## src/rtl/unified_mem_arbiter_pkg.sv

```systemverilog
// Shared types and helpers for the unified memory port arbiter.
// Memory returns 16 bytes big-endian; loads take their bytes from the top of that line.
package unified_mem_arbiter_pkg;

   typedef enum logic [1:0] {
      MEM_BYTE = 2'd0,
      MEM_HALF = 2'd1,
      MEM_WORD = 2'd2
   } mem_size_e;

   typedef enum logic [1:0] {
      ARB_IDLE,
      ARB_FETCH,
      ARB_DATA
   } arb_state_e;

   localparam int unsigned StreakW = 4;

   // Right-justify and zero-extend the leading bytes of a big-endian line; size 3 acts as word.
   function automatic logic [31:0] be_load_extract(input logic [127:0] rdata,
                                                   input logic [1:0]   size);
      logic [31:0] res;
      case (size)
         MEM_BYTE: res = {24'b0, rdata[127:120]};
         MEM_HALF: res = {16'b0, rdata[127:112]};
         default:  res = rdata[127:96];
      endcase
      return res;
   endfunction

endpackage

```

## src/rtl/unified_mem_arbiter_if.sv

```systemverilog
// Fetch, load/store and memory-port signals of the unified memory arbiter.
// slave is the arbiter's view; master is the view of whoever drives requesters and memory.
interface unified_mem_arbiter_if;

   logic         if_req;
   logic [31:0]  if_addr;
   logic         if_flush;
   logic [127:0] if_rdata;
   logic         if_ack;

   logic         d_req;
   logic         d_we;
   logic [1:0]   d_size;
   logic [31:0]  d_addr;
   logic [31:0]  d_wdata;
   logic [31:0]  d_rdata;
   logic         d_ack;

   logic         mem_req;
   logic         mem_we;
   logic [1:0]   mem_size;
   logic [31:0]  mem_addr;
   logic [31:0]  mem_wdata;
   logic [127:0] mem_rdata;
   logic         mem_ack;

   modport slave (
      input  if_req, if_addr, if_flush, d_req, d_we, d_size, d_addr, d_wdata,
             mem_rdata, mem_ack,
      output if_rdata, if_ack, d_rdata, d_ack,
             mem_req, mem_we, mem_size, mem_addr, mem_wdata
   );

   modport master (
      output if_req, if_addr, if_flush, d_req, d_we, d_size, d_addr, d_wdata,
             mem_rdata, mem_ack,
      input  if_rdata, if_ack, d_rdata, d_ack,
             mem_req, mem_we, mem_size, mem_addr, mem_wdata
   );

endinterface

```

## src/rtl/unified_mem_arbiter.sv

```systemverilog
// Shares the unified memory port between instruction fetch and load/store, one transaction
// at a time. Data wins ties unless fetch has waited FETCH_STARVE_MAX data grants.
module unified_mem_arbiter
   import unified_mem_arbiter_pkg::*;
#(
   parameter int unsigned FETCH_STARVE_MAX = 4
) (
   input logic                  clk,
   input logic                  rst,
   unified_mem_arbiter_if.slave bus_io
);

   localparam logic [StreakW-1:0] StreakMax = StreakW'(FETCH_STARVE_MAX);

   arb_state_e         state_q, state_d;
   logic [StreakW-1:0] streak_q, streak_d;
   logic               drop_q, drop_d;
   logic [31:0]        addr_q, addr_d;
   logic               we_q, we_d;
   logic [1:0]         size_q, size_d;
   logic [31:0]        wdata_q, wdata_d;
   logic [127:0]       if_rdata_q, if_rdata_d;
   logic [31:0]        d_rdata_q, d_rdata_d;

   logic        fetch_elig, grant_data, grant_fetch;
   logic        fetch_done, data_done, if_ack;
   logic [31:0] load_data;

   assign fetch_elig  = bus_io.if_req & ~bus_io.if_flush;
   assign grant_data  = bus_io.d_req & (~fetch_elig | (streak_q < StreakMax));
   assign grant_fetch = fetch_elig & ~grant_data;

   always_comb begin
      state_d  = state_q;
      streak_d = streak_q;
      drop_d   = drop_q;
      addr_d   = addr_q;
      we_d     = we_q;
      size_d   = size_q;
      wdata_d  = wdata_q;
      case (state_q)
         ARB_IDLE: begin
            drop_d = 1'b0;
            if (grant_data) begin
               state_d = ARB_DATA;
               addr_d  = bus_io.d_addr;
               we_d    = bus_io.d_we;
               size_d  = (bus_io.d_size == 2'd3) ? MEM_WORD : bus_io.d_size;
               wdata_d = bus_io.d_wdata;
               // Streak counts only data grants that made an eligible fetch wait.
               if (!fetch_elig) begin
                  streak_d = '0;
               end else if (streak_q != '1) begin
                  streak_d = streak_q + 1'b1;
               end
            end else if (grant_fetch) begin
               state_d  = ARB_FETCH;
               addr_d   = bus_io.if_addr;
               we_d     = 1'b0;
               size_d   = MEM_WORD;
               wdata_d  = '0;
               streak_d = '0;
            end
         end
         ARB_FETCH: begin
            drop_d = drop_q | bus_io.if_flush;
            if (bus_io.mem_ack) begin
               state_d = ARB_IDLE;
               drop_d  = 1'b0;
            end
         end
         ARB_DATA: begin
            if (bus_io.mem_ack) state_d = ARB_IDLE;
         end
         default: state_d = ARB_IDLE;
      endcase
   end

   // Completion is combinational from mem_ack; a flush in the ack cycle still suppresses it.
   assign fetch_done = (state_q == ARB_FETCH) & bus_io.mem_ack;
   assign data_done  = (state_q == ARB_DATA) & bus_io.mem_ack;
   assign if_ack     = fetch_done & ~drop_q & ~bus_io.if_flush;
   assign load_data  = we_q ? 32'd0 : be_load_extract(bus_io.mem_rdata, size_q);
   assign if_rdata_d = if_ack ? bus_io.mem_rdata : if_rdata_q;
   assign d_rdata_d  = data_done ? load_data : d_rdata_q;

   always_ff @(posedge clk) begin
      if (rst) begin
         state_q    <= ARB_IDLE;
         streak_q   <= '0;
         drop_q     <= 1'b0;
         addr_q     <= '0;
         we_q       <= 1'b0;
         size_q     <= '0;
         wdata_q    <= '0;
         if_rdata_q <= '0;
         d_rdata_q  <= '0;
      end else begin
         state_q    <= state_d;
         streak_q   <= streak_d;
         drop_q     <= drop_d;
         addr_q     <= addr_d;
         we_q       <= we_d;
         size_q     <= size_d;
         wdata_q    <= wdata_d;
         if_rdata_q <= if_rdata_d;
         d_rdata_q  <= d_rdata_d;
      end
   end

   assign bus_io.mem_req   = (state_q != ARB_IDLE);
   assign bus_io.mem_we    = we_q;
   assign bus_io.mem_size  = size_q;
   assign bus_io.mem_addr  = addr_q;
   assign bus_io.mem_wdata = wdata_q;
   assign bus_io.if_ack    = if_ack;
   assign bus_io.if_rdata  = if_rdata_d;
   assign bus_io.d_ack     = data_done;
   assign bus_io.d_rdata   = d_rdata_d;

endmodule

```

## src/flat_wrapper.sv

```systemverilog
// flat-port wrapper written by rule: the top's interface ports become plain ports
module unified_mem_arbiter_flat import unified_mem_arbiter_pkg::*;
#(
   parameter int unsigned FETCH_STARVE_MAX = 4
)
  (clk, rst, bus_io_if_req, bus_io_if_addr, bus_io_if_flush, bus_io_d_req, bus_io_d_we, bus_io_d_size, bus_io_d_addr, bus_io_d_wdata, bus_io_mem_rdata, bus_io_mem_ack, bus_io_if_rdata, bus_io_if_ack, bus_io_d_rdata, bus_io_d_ack, bus_io_mem_req, bus_io_mem_we, bus_io_mem_size, bus_io_mem_addr, bus_io_mem_wdata);
  unified_mem_arbiter_if bus_io_i ();
  input logic clk;
  input logic rst;
  input wire logic [$bits(bus_io_i.if_req)-1:0] bus_io_if_req;
  input wire logic [$bits(bus_io_i.if_addr)-1:0] bus_io_if_addr;
  input wire logic [$bits(bus_io_i.if_flush)-1:0] bus_io_if_flush;
  input wire logic [$bits(bus_io_i.d_req)-1:0] bus_io_d_req;
  input wire logic [$bits(bus_io_i.d_we)-1:0] bus_io_d_we;
  input wire logic [$bits(bus_io_i.d_size)-1:0] bus_io_d_size;
  input wire logic [$bits(bus_io_i.d_addr)-1:0] bus_io_d_addr;
  input wire logic [$bits(bus_io_i.d_wdata)-1:0] bus_io_d_wdata;
  input wire logic [$bits(bus_io_i.mem_rdata)-1:0] bus_io_mem_rdata;
  input wire logic [$bits(bus_io_i.mem_ack)-1:0] bus_io_mem_ack;
  output wire logic [$bits(bus_io_i.if_rdata)-1:0] bus_io_if_rdata;
  output wire logic [$bits(bus_io_i.if_ack)-1:0] bus_io_if_ack;
  output wire logic [$bits(bus_io_i.d_rdata)-1:0] bus_io_d_rdata;
  output wire logic [$bits(bus_io_i.d_ack)-1:0] bus_io_d_ack;
  output wire logic [$bits(bus_io_i.mem_req)-1:0] bus_io_mem_req;
  output wire logic [$bits(bus_io_i.mem_we)-1:0] bus_io_mem_we;
  output wire logic [$bits(bus_io_i.mem_size)-1:0] bus_io_mem_size;
  output wire logic [$bits(bus_io_i.mem_addr)-1:0] bus_io_mem_addr;
  output wire logic [$bits(bus_io_i.mem_wdata)-1:0] bus_io_mem_wdata;
  assign bus_io_i.if_req = bus_io_if_req;
  assign bus_io_i.if_addr = bus_io_if_addr;
  assign bus_io_i.if_flush = bus_io_if_flush;
  assign bus_io_i.d_req = bus_io_d_req;
  assign bus_io_i.d_we = bus_io_d_we;
  assign bus_io_i.d_size = bus_io_d_size;
  assign bus_io_i.d_addr = bus_io_d_addr;
  assign bus_io_i.d_wdata = bus_io_d_wdata;
  assign bus_io_i.mem_rdata = bus_io_mem_rdata;
  assign bus_io_i.mem_ack = bus_io_mem_ack;
  assign bus_io_if_rdata = bus_io_i.if_rdata;
  assign bus_io_if_ack = bus_io_i.if_ack;
  assign bus_io_d_rdata = bus_io_i.d_rdata;
  assign bus_io_d_ack = bus_io_i.d_ack;
  assign bus_io_mem_req = bus_io_i.mem_req;
  assign bus_io_mem_we = bus_io_i.mem_we;
  assign bus_io_mem_size = bus_io_i.mem_size;
  assign bus_io_mem_addr = bus_io_i.mem_addr;
  assign bus_io_mem_wdata = bus_io_i.mem_wdata;
  unified_mem_arbiter #(.FETCH_STARVE_MAX(FETCH_STARVE_MAX)) u_core (.clk(clk), .rst(rst), .bus_io(bus_io_i));
endmodule
```

## config.mk

```make
export PLATFORM = asap7
export DESIGN_NAME = unified_mem_arbiter_flat
export DESIGN_NICKNAME = d
export VERILOG_FILES = /design/src/rtl/unified_mem_arbiter_pkg.sv /design/src/rtl/unified_mem_arbiter_if.sv /design/src/rtl/unified_mem_arbiter.sv /design/src/flat_wrapper.sv
export SDC_FILE = /design/constraint.sdc
export NUM_CORES = 1
export LEC_CHECK = 0
export BUFFER_PORTS_ARGS = -buffer_cell BUFx4_ASAP7_75t_R
export CAP_MARGIN = 20
export CORE_ASPECT_RATIO = 1.2
export CORE_MARGIN = 1
export CORE_UTILIZATION = 45
export CORNER = TC
export CTS_CLUSTER_DIAMETER = 25
export DETAILED_ROUTE_END_ITERATION = 8
export PLACE_DENSITY = 0.79
export SLEW_MARGIN = 20
export SYNTH_ARGS = -nofsm -noshare
export SYNTH_HDL_FRONTEND = slang
export SYNTH_SLANG_ARGS = --single-unit
```

## constraint.sdc

```tcl
# times in ps, capacitances in fF
create_clock -name clk -period 500 [get_ports clk]
set_input_delay 25 -clock clk [delete_from_list [all_inputs] [get_ports clk]]
set_output_delay 25 -clock clk [all_outputs]
set_load 1 [all_outputs]
```

==> run metrics, run 1 <==
Critical Path RT=475 ps; Port-buffer cells=462; top cell type's share of synthesized area=0.404; Syn Inst Count=1,226; final hold violation count=0; # setup viols final=0; DRC viols=0; post-route ant nets=0; Final Skew=6.87 ps; crit path DAT=454 ps; gr ovfl total=0; vias post-DR=17,000; Clock transition at path regs=17 ps; endpoint class of the critical path=output port; Slew @ Worst Pin=247 ps; Hold WC Path Type=primary input to flip-flop; worst vdd ir=2.14 mV; fraction of registers with async set/reset=0; syn nets=1,459; H-tree levels=1; min-delay src=bus_io_d_wdata[25]; GPL Wtd Cong=0.570; Unique masters post-synth=26; CP Launch Point=u_core.state_q[1]; worst-path fanout max=81; design area=266 um2; f_max=2.09 GHz; worst-skew pair later-pin latency=102 ps; Vias/cell=6.96; Die Y=23.2 um; worst setup path category=flip-flop to output port; layout net count=2,503; Synth area leader=DFFHQNx1; RSZ-0062 raised after global routing=false; CTS tree=done; core area=371 um2; placed instance area=211 um2; clock root cell=BUFx4; first-pass iteration count of the detailed router=4; top cells by count, synth=233 x DFFHQNx1, 214 x OA21x2, 168 x OA211x2; share of layout cells above drive strength 1=0.730; period utilization=0.959; Syn Area/Cell=0.137 um2; setup tns final=0 ps; max cap viols=0; drt total wl=5.52 mm; Max Slew Vio Count=0; Chip Width=19.7 um; total track usage=0.125; CTS max path bufs=3; most numerous cell in the Yosys netlist=DFFHQNx1; Synth area leaders=DFFHQNx1 40%, OA21x2 13%, OA211x2 12%; leak pwr=289 nW; total power=1.47 mW; vias in the first global route=14,500; status=complete, no violations; sequential area share after synthesis=0.404; Inserted Diodes=0; crit path time final=479 ps; Initial Utilization=0.454; DIE AREA=456 um2; fill cell count=1,529; Most used DFF post-synth=DFFHQNx1; I/O Pins=463; CTS Buf Count=28; first-pass GRT wire length=7.44 mm; Finished Core Util=0.717; Synth Cell Area=168 um2; worst slew margin relative to its limit=0.229; Layout area overhead=58.0%; crit path launch type=flip-flop; FF+latch count, synth=233; Iteration-0 DRC Markers=450; reg2reg start=u_core.state_q[0]; largest net degree at the start of global routing=105; Power Density=5540 nW/um2; placed wire-length estimate=3.19 mm; site row count=78; post-DR wirelength/cell=2.25 um; synth warn=1; CTS sink cnt=233
power by group:
group | leakage (nW) | internal, mW | switching [mW] | total (mW)
combinational | 228 | 0.236 | 0.154 | 0.390
sequential | 51.6 | 0.593 | 0.0131 | 0.606
clock | 9.82 | 0.272 | 0.205 | 0.477
total | 289 | 1.10 | 0.372 | 1.47
cell type report:
cell class	count	area, um2	area share
Clock buffer	50	7.35	0.0276
Sequential cell	233	67.9	0.255
Tap cell	156	4.55	0.0171
Timing Repair Buffer	1132	96.6	0.363
Multi-Input combinational cell	793	85.7	0.322
Inverter	82	3.67	0.0138
Clock inverter	2	0.146	0.000548
cell families (layout without fill, tap and decap cells):
kind of cell	Yosys count	in the layout	synth area share
AOI/OAI and AO/OA	532	532	0.359
DFF	233	233	0.404
and+or+nand+nor	261	261	0.149
buffers and inverters	200	1266	0.0877
path summary, 6_finish.rpt:
| kind | to | slack, ps | cells past startpoint |
|---|---|---|---|
| max reg2reg | u_core.bus_io.mem_addr[26] | 120 | 5 |
| min reg2reg | u_core.d_rdata_q[18] | 61 | 1 |
| min | u_core.bus_io.mem_wdata[25] | 6 | 5 |
| max | bus_io_if_rdata[14] | 21 | 6 |
cells in the final DEF, fill, tap and decap left out, types with 2 or more instances in the layout:
cell	n
BUFx2	663
BUFx4	465
DFFHQNx1	233
OA21x2	214
OA211x2	168
NAND2x1	101
INVx1	78
AND2x2	45
AOI21x1	43
AO21x1	38
AND4x1	33
AO221x1	32
NAND2x2	31
BUFx8	25
OR2x2	24
AOI211x1	18
OAI22x1	16
AND3x1	11
BUFx3	11
NOR2x1	8
BUFx4f	8
BUFx6f	6
OR3x1	5
INVx2	3
BUFx10	3
OA31x2	2
INVx3	2
through the flow:
step	setup WS, ps	instances	hold slack [ps]
5_1_grt	12.1	2448	0.0295
2_1_floorplan	243	1226	37.8
4_1_cts	12.4	2154	-39.0
3_3_place_gp	135	1742	61.1
3_5_place_dp	124	1742	61.3
6_report	20.6	2448	6.13
registers in the layout (all words and copies together) (netlist names):
register	flops
u_core.drop_q	1
u_core.bus_io.mem_addr	32
u_core.d_rdata_q	32
u_core.bus_io.mem_size	2
u_core.bus_io.mem_wdata	32
u_core.bus_io.mem_we	1
u_core.if_rdata_q	128
u_core.state_q	2
u_core.streak_q	3
critical path, stage by stage, from the launching register on:
cell      delay, ps
DFFHQNx1         68
INVx2            19
OR5x2            81
BUFx6f           56
NAND2x1          38
OA21x2           28
BUFx4            25
metal layers:
metal  GRT usage  vias to the layer above  wire [um]
M2         0.253                     8855       1700
M6             0                        0          0
M3         0.253                     1416       2730
M1             -                     6478          -
M7       0.00136                        -          0
M4        0.0647                      293        809
M5        0.0391                        0        271
repair_timing:
item	CTS	global route
hold endpoints to repair	233	122
gates resized for setup	0	4
hold buffers	360	292
endpoints found under the setup margin	0	36
setup buffers	0	0
No activity file was read; power rests on OpenSTA's default activity.
==> run 2: changes to the inputs <==
==> constraint.sdc (replaced) <==
# times in ps, capacitances in fF
create_clock -name clk -period 500 [get_ports clk]
set_input_delay 50 -clock clk [delete_from_list [all_inputs] [get_ports clk]]
set_output_delay 50 -clock clk [all_outputs]
set_load 1 [all_outputs]
==> run metrics, run 2 (same netlist as run 1, synthesis figures left out) <==
status=complete, no violations; placed wire-length estimate=3.22 mm (+1.1%); layout net count=2,140 (-15%); worst hold slack=5.49 ps (-0.639 ps); final hold violation count=0 (unchanged); total track usage=0.116 (-0.00836); site row count=78 (unchanged); Final Skew=11.0 ps (+4.13 ps); CTS tree=done; H-tree levels=1 (unchanged); sequential share of power=0.422 (+0.011); Critical Path RT=450 ps (-25 ps); CP max-delay cell=OR5x2; Largest register FFs=128 (unchanged); Port-buffer cells=462 (unchanged); core area=371 um2 (unchanged); Slew @ Worst Pin=235 ps (-12.0 ps); DIE AREA=456 um2 (unchanged); leak pwr=258 nW (-11%); Chip Width=19.7 um (unchanged); Max Slew Vio Count=0 (unchanged); Worst Path Buf+Inv=3 (unchanged); delay-heaviest family, CP=simple AND/OR/NAND/NOR gates; RSZ-0062 raised after global routing=false; Initial Utilization=0.454 (unchanged); first-pass iteration count of the detailed router=4 (unchanged); Net Sw Frac=0.245 (-0.00707); setup tns final=0 ps (unchanged); vias in the first global route=13,300 (-8.4%); gr ovfl total=0 (unchanged); CTS Buf Count=28 (unchanged); Clk network pwr share=0.344 (+0.020); largest reg by FF count=u_core.if_rdata_q; Clock transition at path regs=17 ps (about the same); commonest non-fill, non-tap cell in the layout=BUFx4; total power=1.43 mW (-2.6%); crit path DAT=437 ps (-17 ps); Die Y=23.2 um (unchanged); vias post-DR=14,900 (-13%); Power Density=5970 nW/um2 (+7.9%); worst-path fanout max=50 (-38%); drt total wl=4.81 mm (-13%); worst slew margin relative to its limit=0.267 (+0.0375); Hold WC Path Type=primary input to flip-flop; worst-path cell chain=INVx2, OR5x2, BUFx6f, NAND2x1, OA21x2, BUFx4; Layout area overhead=42.6%; CTS sink cnt=233 (unchanged); most frequent cells in the layout=465 x BUFx4, 295 x BUFx2, 233 x DFFHQNx1; cell-internal power=1.08 mW (-1.7%); CTS max path bufs=3 (unchanged); Psw=0.352 mW (-5.3%); worst setup path category=flip-flop to output port; f_max=2.05 GHz (-1.7%); first-pass GRT wire length=6.95 mm (-6.6%); period utilization=0.975 (+0.0161); worst vdd ir=2.02 mV (-5.7%); crit path launch type=flip-flop; Vias/cell=7.15 (+2.7%); clock root cell=BUFx4; endpoint class of the critical path=output port; # setup viols final=0 (unchanged); post-route ant nets=0 (unchanged); Iteration-0 DRC Markers=345 (-23%); share of layout cells above drive strength 1=0.679 (-0.0508); worst-skew pair later-pin latency=105 ps (+3 ps); DRC viols=0 (unchanged); combinational power share=0.234 (-0.031); max cap viols=0 (unchanged); crit path time final=487 ps (+8.06 ps); GPL Wtd Cong=0.569 (-0.14%); largest net degree at the start of global routing=71 (-32%); I/O Pins=463 (unchanged); post-DR wirelength/cell=2.30 um (+2.3%); Inserted Diodes=0 (unchanged); post-CTS setup repair buffer count=0 (unchanged); Worst path max stage delay=85 ps (+4 ps)
==> run 2: changes by cell type in the layout (fill, tap and decap cells not counted) <==
cell     delta
BUFx10      +2
BUFx2     -368
BUFx4f      +1
BUFx6f      +4
INVx1       -1
INVx2       +1
INVx3       -2
NAND2x1     +1
NAND2x2     -1
==> run 2: layer usage <==
metal | wire length [um] | global-route usage | vias to the layer above | share of wire
M5 | 243 | 0.0352 | 0 | 0.051
M2 | 1630 | 0.245 | 7807 | 0.34
M3 | 2260 | 0.229 | 1104 | 0.47
M4 | 674 | 0.0619 | 248 | 0.14
M7 | 0 | 0 | - | 0
M6 | 0 | 0 | 0 | 0
M1 | - | - | 5752 | -
==> run 2: cell type report <==
| type | count | area [um2] |
|---|---|---|
| clock buffer | 52 | 7.84 |
| fill | 1633 | 131 |
| inverter | 82 | 3.69 |
| multi-input combinational | 793 | 85.6 |
| sequential | 233 | 67.9 |
| tap | 156 | 4.55 |
| timing repair buffer | 769 | 70.4 |
==> run 2: per-stage QoR <==
stage	cells	cell area, um2	worst slack [ps]	util
global route	2085	240	3.34	0.648
detailed placement	1747	211	104	0.570
floorplan	1226	168	218	-
global placement	1747	211	110	0.570
CTS	2004	234	1.04	0.632
finish	2085	240	12.6	0.648
==> run 2: worst register-to-register path, stage delays in order, from the launching register on <==
cell and delay, ps:
DFFHQNx1 69, AND2x2 68, INVx1 31, AO21x1 106, OA211x2 70
==> run 2: path summary, 6_finish.rpt <==
path / start / end / slack [ps] / cells past startpoint
worst min-delay path: rst / u_core.streak_q[0] / 5 / 3
worst max register to register: u_core.state_q[0] / u_core.bus_io.mem_addr[22] / 137 / 4
worst max-delay path: u_core.state_q[1] / bus_io_if_rdata[75] / 13 / 6
worst min register to register: u_core.streak_q[1] / u_core.streak_q[2] / 72 / 2
==> run 2: power groups by stage <==
stage	sequential (mW)	combinational [mW]	clock, mW
2_1_floorplan	0.622	0.169	0
3_3_place_gp	0.623	0.292	0
3_5_place_dp	0.624	0.294	0
4_1_cts	0.606	0.323	0.498
5_1_grt	0.606	0.349	0.517
6_report	0.606	0.335	0.493
==> run 2: what timing repair did <==
action,CTS,global route
gates resized for setup,1,1
endpoints found under the hold margin,192,85
endpoints found under the setup margin,16,125
hold buffers,205,81
==> run 3: changes to the inputs <==
ABC_AREA = 1   (was unset)
SETUP_SLACK_MARGIN = 50.0   (was unset)
==> run metrics, run 3 <==
crit path DAT=408 ps (-30 ps); Critical Path RT=450 ps (about the same); layout net count=2,434 (+14%); design area=259 um2 (+7.9%); status=complete, no violations; total power=1.34 mW (-6.3%); Worst Path Buf+Inv=4 (+1); Iteration-0 DRC Markers=320 (-7.2%); largest reg by FF count=u_core.if_rdata_q; syn nets=1,565 (+7.3%); Cells after DPL=1,868 (+6.9%); I/O Pins=463 (unchanged); first-pass GRT wire length=7.78 mm (+12%); Slew @ Worst Pin=168 ps (-66.6 ps); worst slew margin relative to its limit=0.475 (+0.208); endpoint class of the critical path=output port; Inserted Diodes=0 (unchanged); synth warn=1 (unchanged); Largest register FFs=128 (unchanged); Initial Utilization=0.454 (about the same); post-DR wirelength/cell=2.39 um (+3.8%); leak pwr=268 nW (+3.9%); DIE AREA=456 um2 (about the same); crit path time final=458 ps (-29.6 ps); top cells by count, synth=337 x NAND2x1, 233 x DFFHQNx1, 229 x AOI21x1; H-tree levels=1 (unchanged); CTS Buf Count=28 (unchanged); CTS sink cnt=233 (unchanged); FF+latch count, synth=233 (unchanged); vias in the first global route=14,700 (+11%); Vias/cell=6.76 (-5.5%); Layout area overhead=53.8%; Synth area leader=DFFHQNx1; placed wire-length estimate=3.36 mm (+4.4%); Unique masters post-synth=22 (-15%); crit path launch type=flip-flop; top cell type's share of synthesized area=0.403 (about the same); sequential area share after synthesis=0.403 (about the same); site row count=78 (unchanged); worst setup path category=flip-flop to output port; most frequent cells in the layout=464 x BUFx4, 452 x BUFx2, 320 x NAND2x1; period utilization=0.916 (-0.0592); CP max-delay cell=DFFHQNx1; worst-skew pair later-pin latency=101 ps (-4 ps); Syn Inst Count=1,332 (+8.6%); total track usage=0.131 (+0.0150); commonest non-fill, non-tap cell in the layout=BUFx4; most numerous cell in the Yosys netlist=NAND2x1; Hold WC Path Type=primary input to flip-flop; drt total wl=5.67 mm (+18%); Die Y=23.2 um (about the same); Worst path max stage delay=57 ps (-28 ps); setup tns final=0 ps (unchanged); vias post-DR=16,000 (+7.4%); Clock transition at path regs=16 ps (-2 ps); CTS max path bufs=3 (unchanged); CTS tree=done; Synth area leaders=DFFHQNx1 40%, NAND2x1 18%, AOI21x1 16%; largest net degree at the start of global routing=137 (+93%); Non-Filler Instances=2,369 (+14%); delay-heaviest family, CP=buffers and inverters; Final Skew=6.51 ps (-4.48 ps); clock root cell=BUFx4; Port-buffer cells=462 (unchanged); gr ovfl total=0 (unchanged); max cap viols=0 (unchanged); f_max=2.18 GHz (+6.5%); post-route ant nets=0 (unchanged); share of layout cells above drive strength 1=0.476 (-0.203); worst-path cell chain=INVx1, NOR2x1, BUFx10, BUFx16f, AO21x1, NAND2x1, BUFx4; first-pass iteration count of the detailed router=4 (unchanged); Chip Width=19.7 um (about the same); # setup viols final=0 (unchanged); core area=371 um2 (unchanged); Most used DFF post-synth=DFFHQNx1; fraction of registers with async set/reset=0 (unchanged); DRC viols=0 (unchanged); Syn Area/Cell=0.126 um2 (-7.9%); Max Slew Vio Count=0 (unchanged); worst-path fanout max=47 (-6.0%); Synth Cell Area=168 um2 (about the same); Power Density=5190 nW/um2 (-13%); worst vdd ir=2.13 mV (+5.4%); RSZ-0062 raised after global routing=true; placed instance area=215 um2 (+1.6%); final hold violation count=0 (unchanged); GPL Wtd Cong=0.592 (+4.0%)
[run 3: changes by cell type in the layout (fill, tap and decap cells not counted), sizes merged, moves of 18 or more]
cell,previous run,this run
AO21,38,171
AND4,33,0
BUF,821,979
AOI211,18,0
OA211,168,0
AO221,32,0
AOI21,43,229
NAND2,132,338
NOR2,8,41
AOI22,0,33
OA21,214,3
AND2,45,9
[run 3: path summary, 6_finish.rpt]
check / from / endpoint / slack, ps / cells past startpoint
worst max register to register: u_core.state_q[1] / u_core.bus_io.mem_addr[17] / 147 / 8
worst min register to register: u_core.if_rdata_q[48] / u_core.if_rdata_q[48] / 67 / 2
worst max-delay path: u_core.state_q[1] / bus_io_if_rdata[21] / 42 / 7
worst min-delay path: bus_io_mem_rdata[111] / u_core.if_rdata_q[111] / 6 / 4
[run 3: cells by family after synthesis]
logic type	share of synthesized area
and+or+nand+nor	0.235
xor gates and xnor gates	0.00190
DFF	0.403
AOI/OAI and AO/OA	0.290
buffers and inverters	0.0695
[run 3: where the power goes]
group	switching, mW	internal (mW)
logic	0.160	0.184
clock network	0.193	0.211
registers	0.0110	0.585
[run 3: metrics by stage]
step	util	setup WS, ps	hold WS, ps
after global routing	0.699	38.3	-0.188
after detailed placement	0.579	117	66.5
after floorplan	-	212	54.3
after global placement	0.579	121	66.1
final	0.699	42.1	5.73
after CTS	0.671	53.4	-13.1
[run 3: area by class of cell]
type                       count  area [um2]
tap                          156        4.55
fill                        1491         112
clock inverter                 1      0.0729
inverter                      95        4.26
multi-input combinational    905        89.9
sequential                   233        68.0
timing repair buffer         938        86.6
clock buffer                  41        5.77
[run 3: worst reg2reg max path, stage by stage (launching register included)]
cell and delay (ps):
DFFHQNx1 57, BUFx3 26, NAND2x2 17, INVx1 19, NAND2x1 79, BUFx6f 66
AOI21x1 40, AOI21x1 17, BUFx2 20
[run 3: what timing repair did]
action / in CTS / in global routing
gates resized for setup: 12 / 24
pin swaps: 0 / 3
hold buffers: 383 / 58
setup buffers: 0 / 5
cloned: 0 / 9
endpoints found under the setup margin: 147 / 157
hold endpoints to repair: 215 / 78
[run 3: routing by layer]
layer  vias to the layer above  routed length [um]  GRT usage
M7                           -                   0          0
M6                           0                   0          0
M5                           2                 256     0.0382
M4                         256                 878     0.0735
M3                        1338                2720      0.258
M2                        8345                1810      0.276
M1                        6073                   -          -
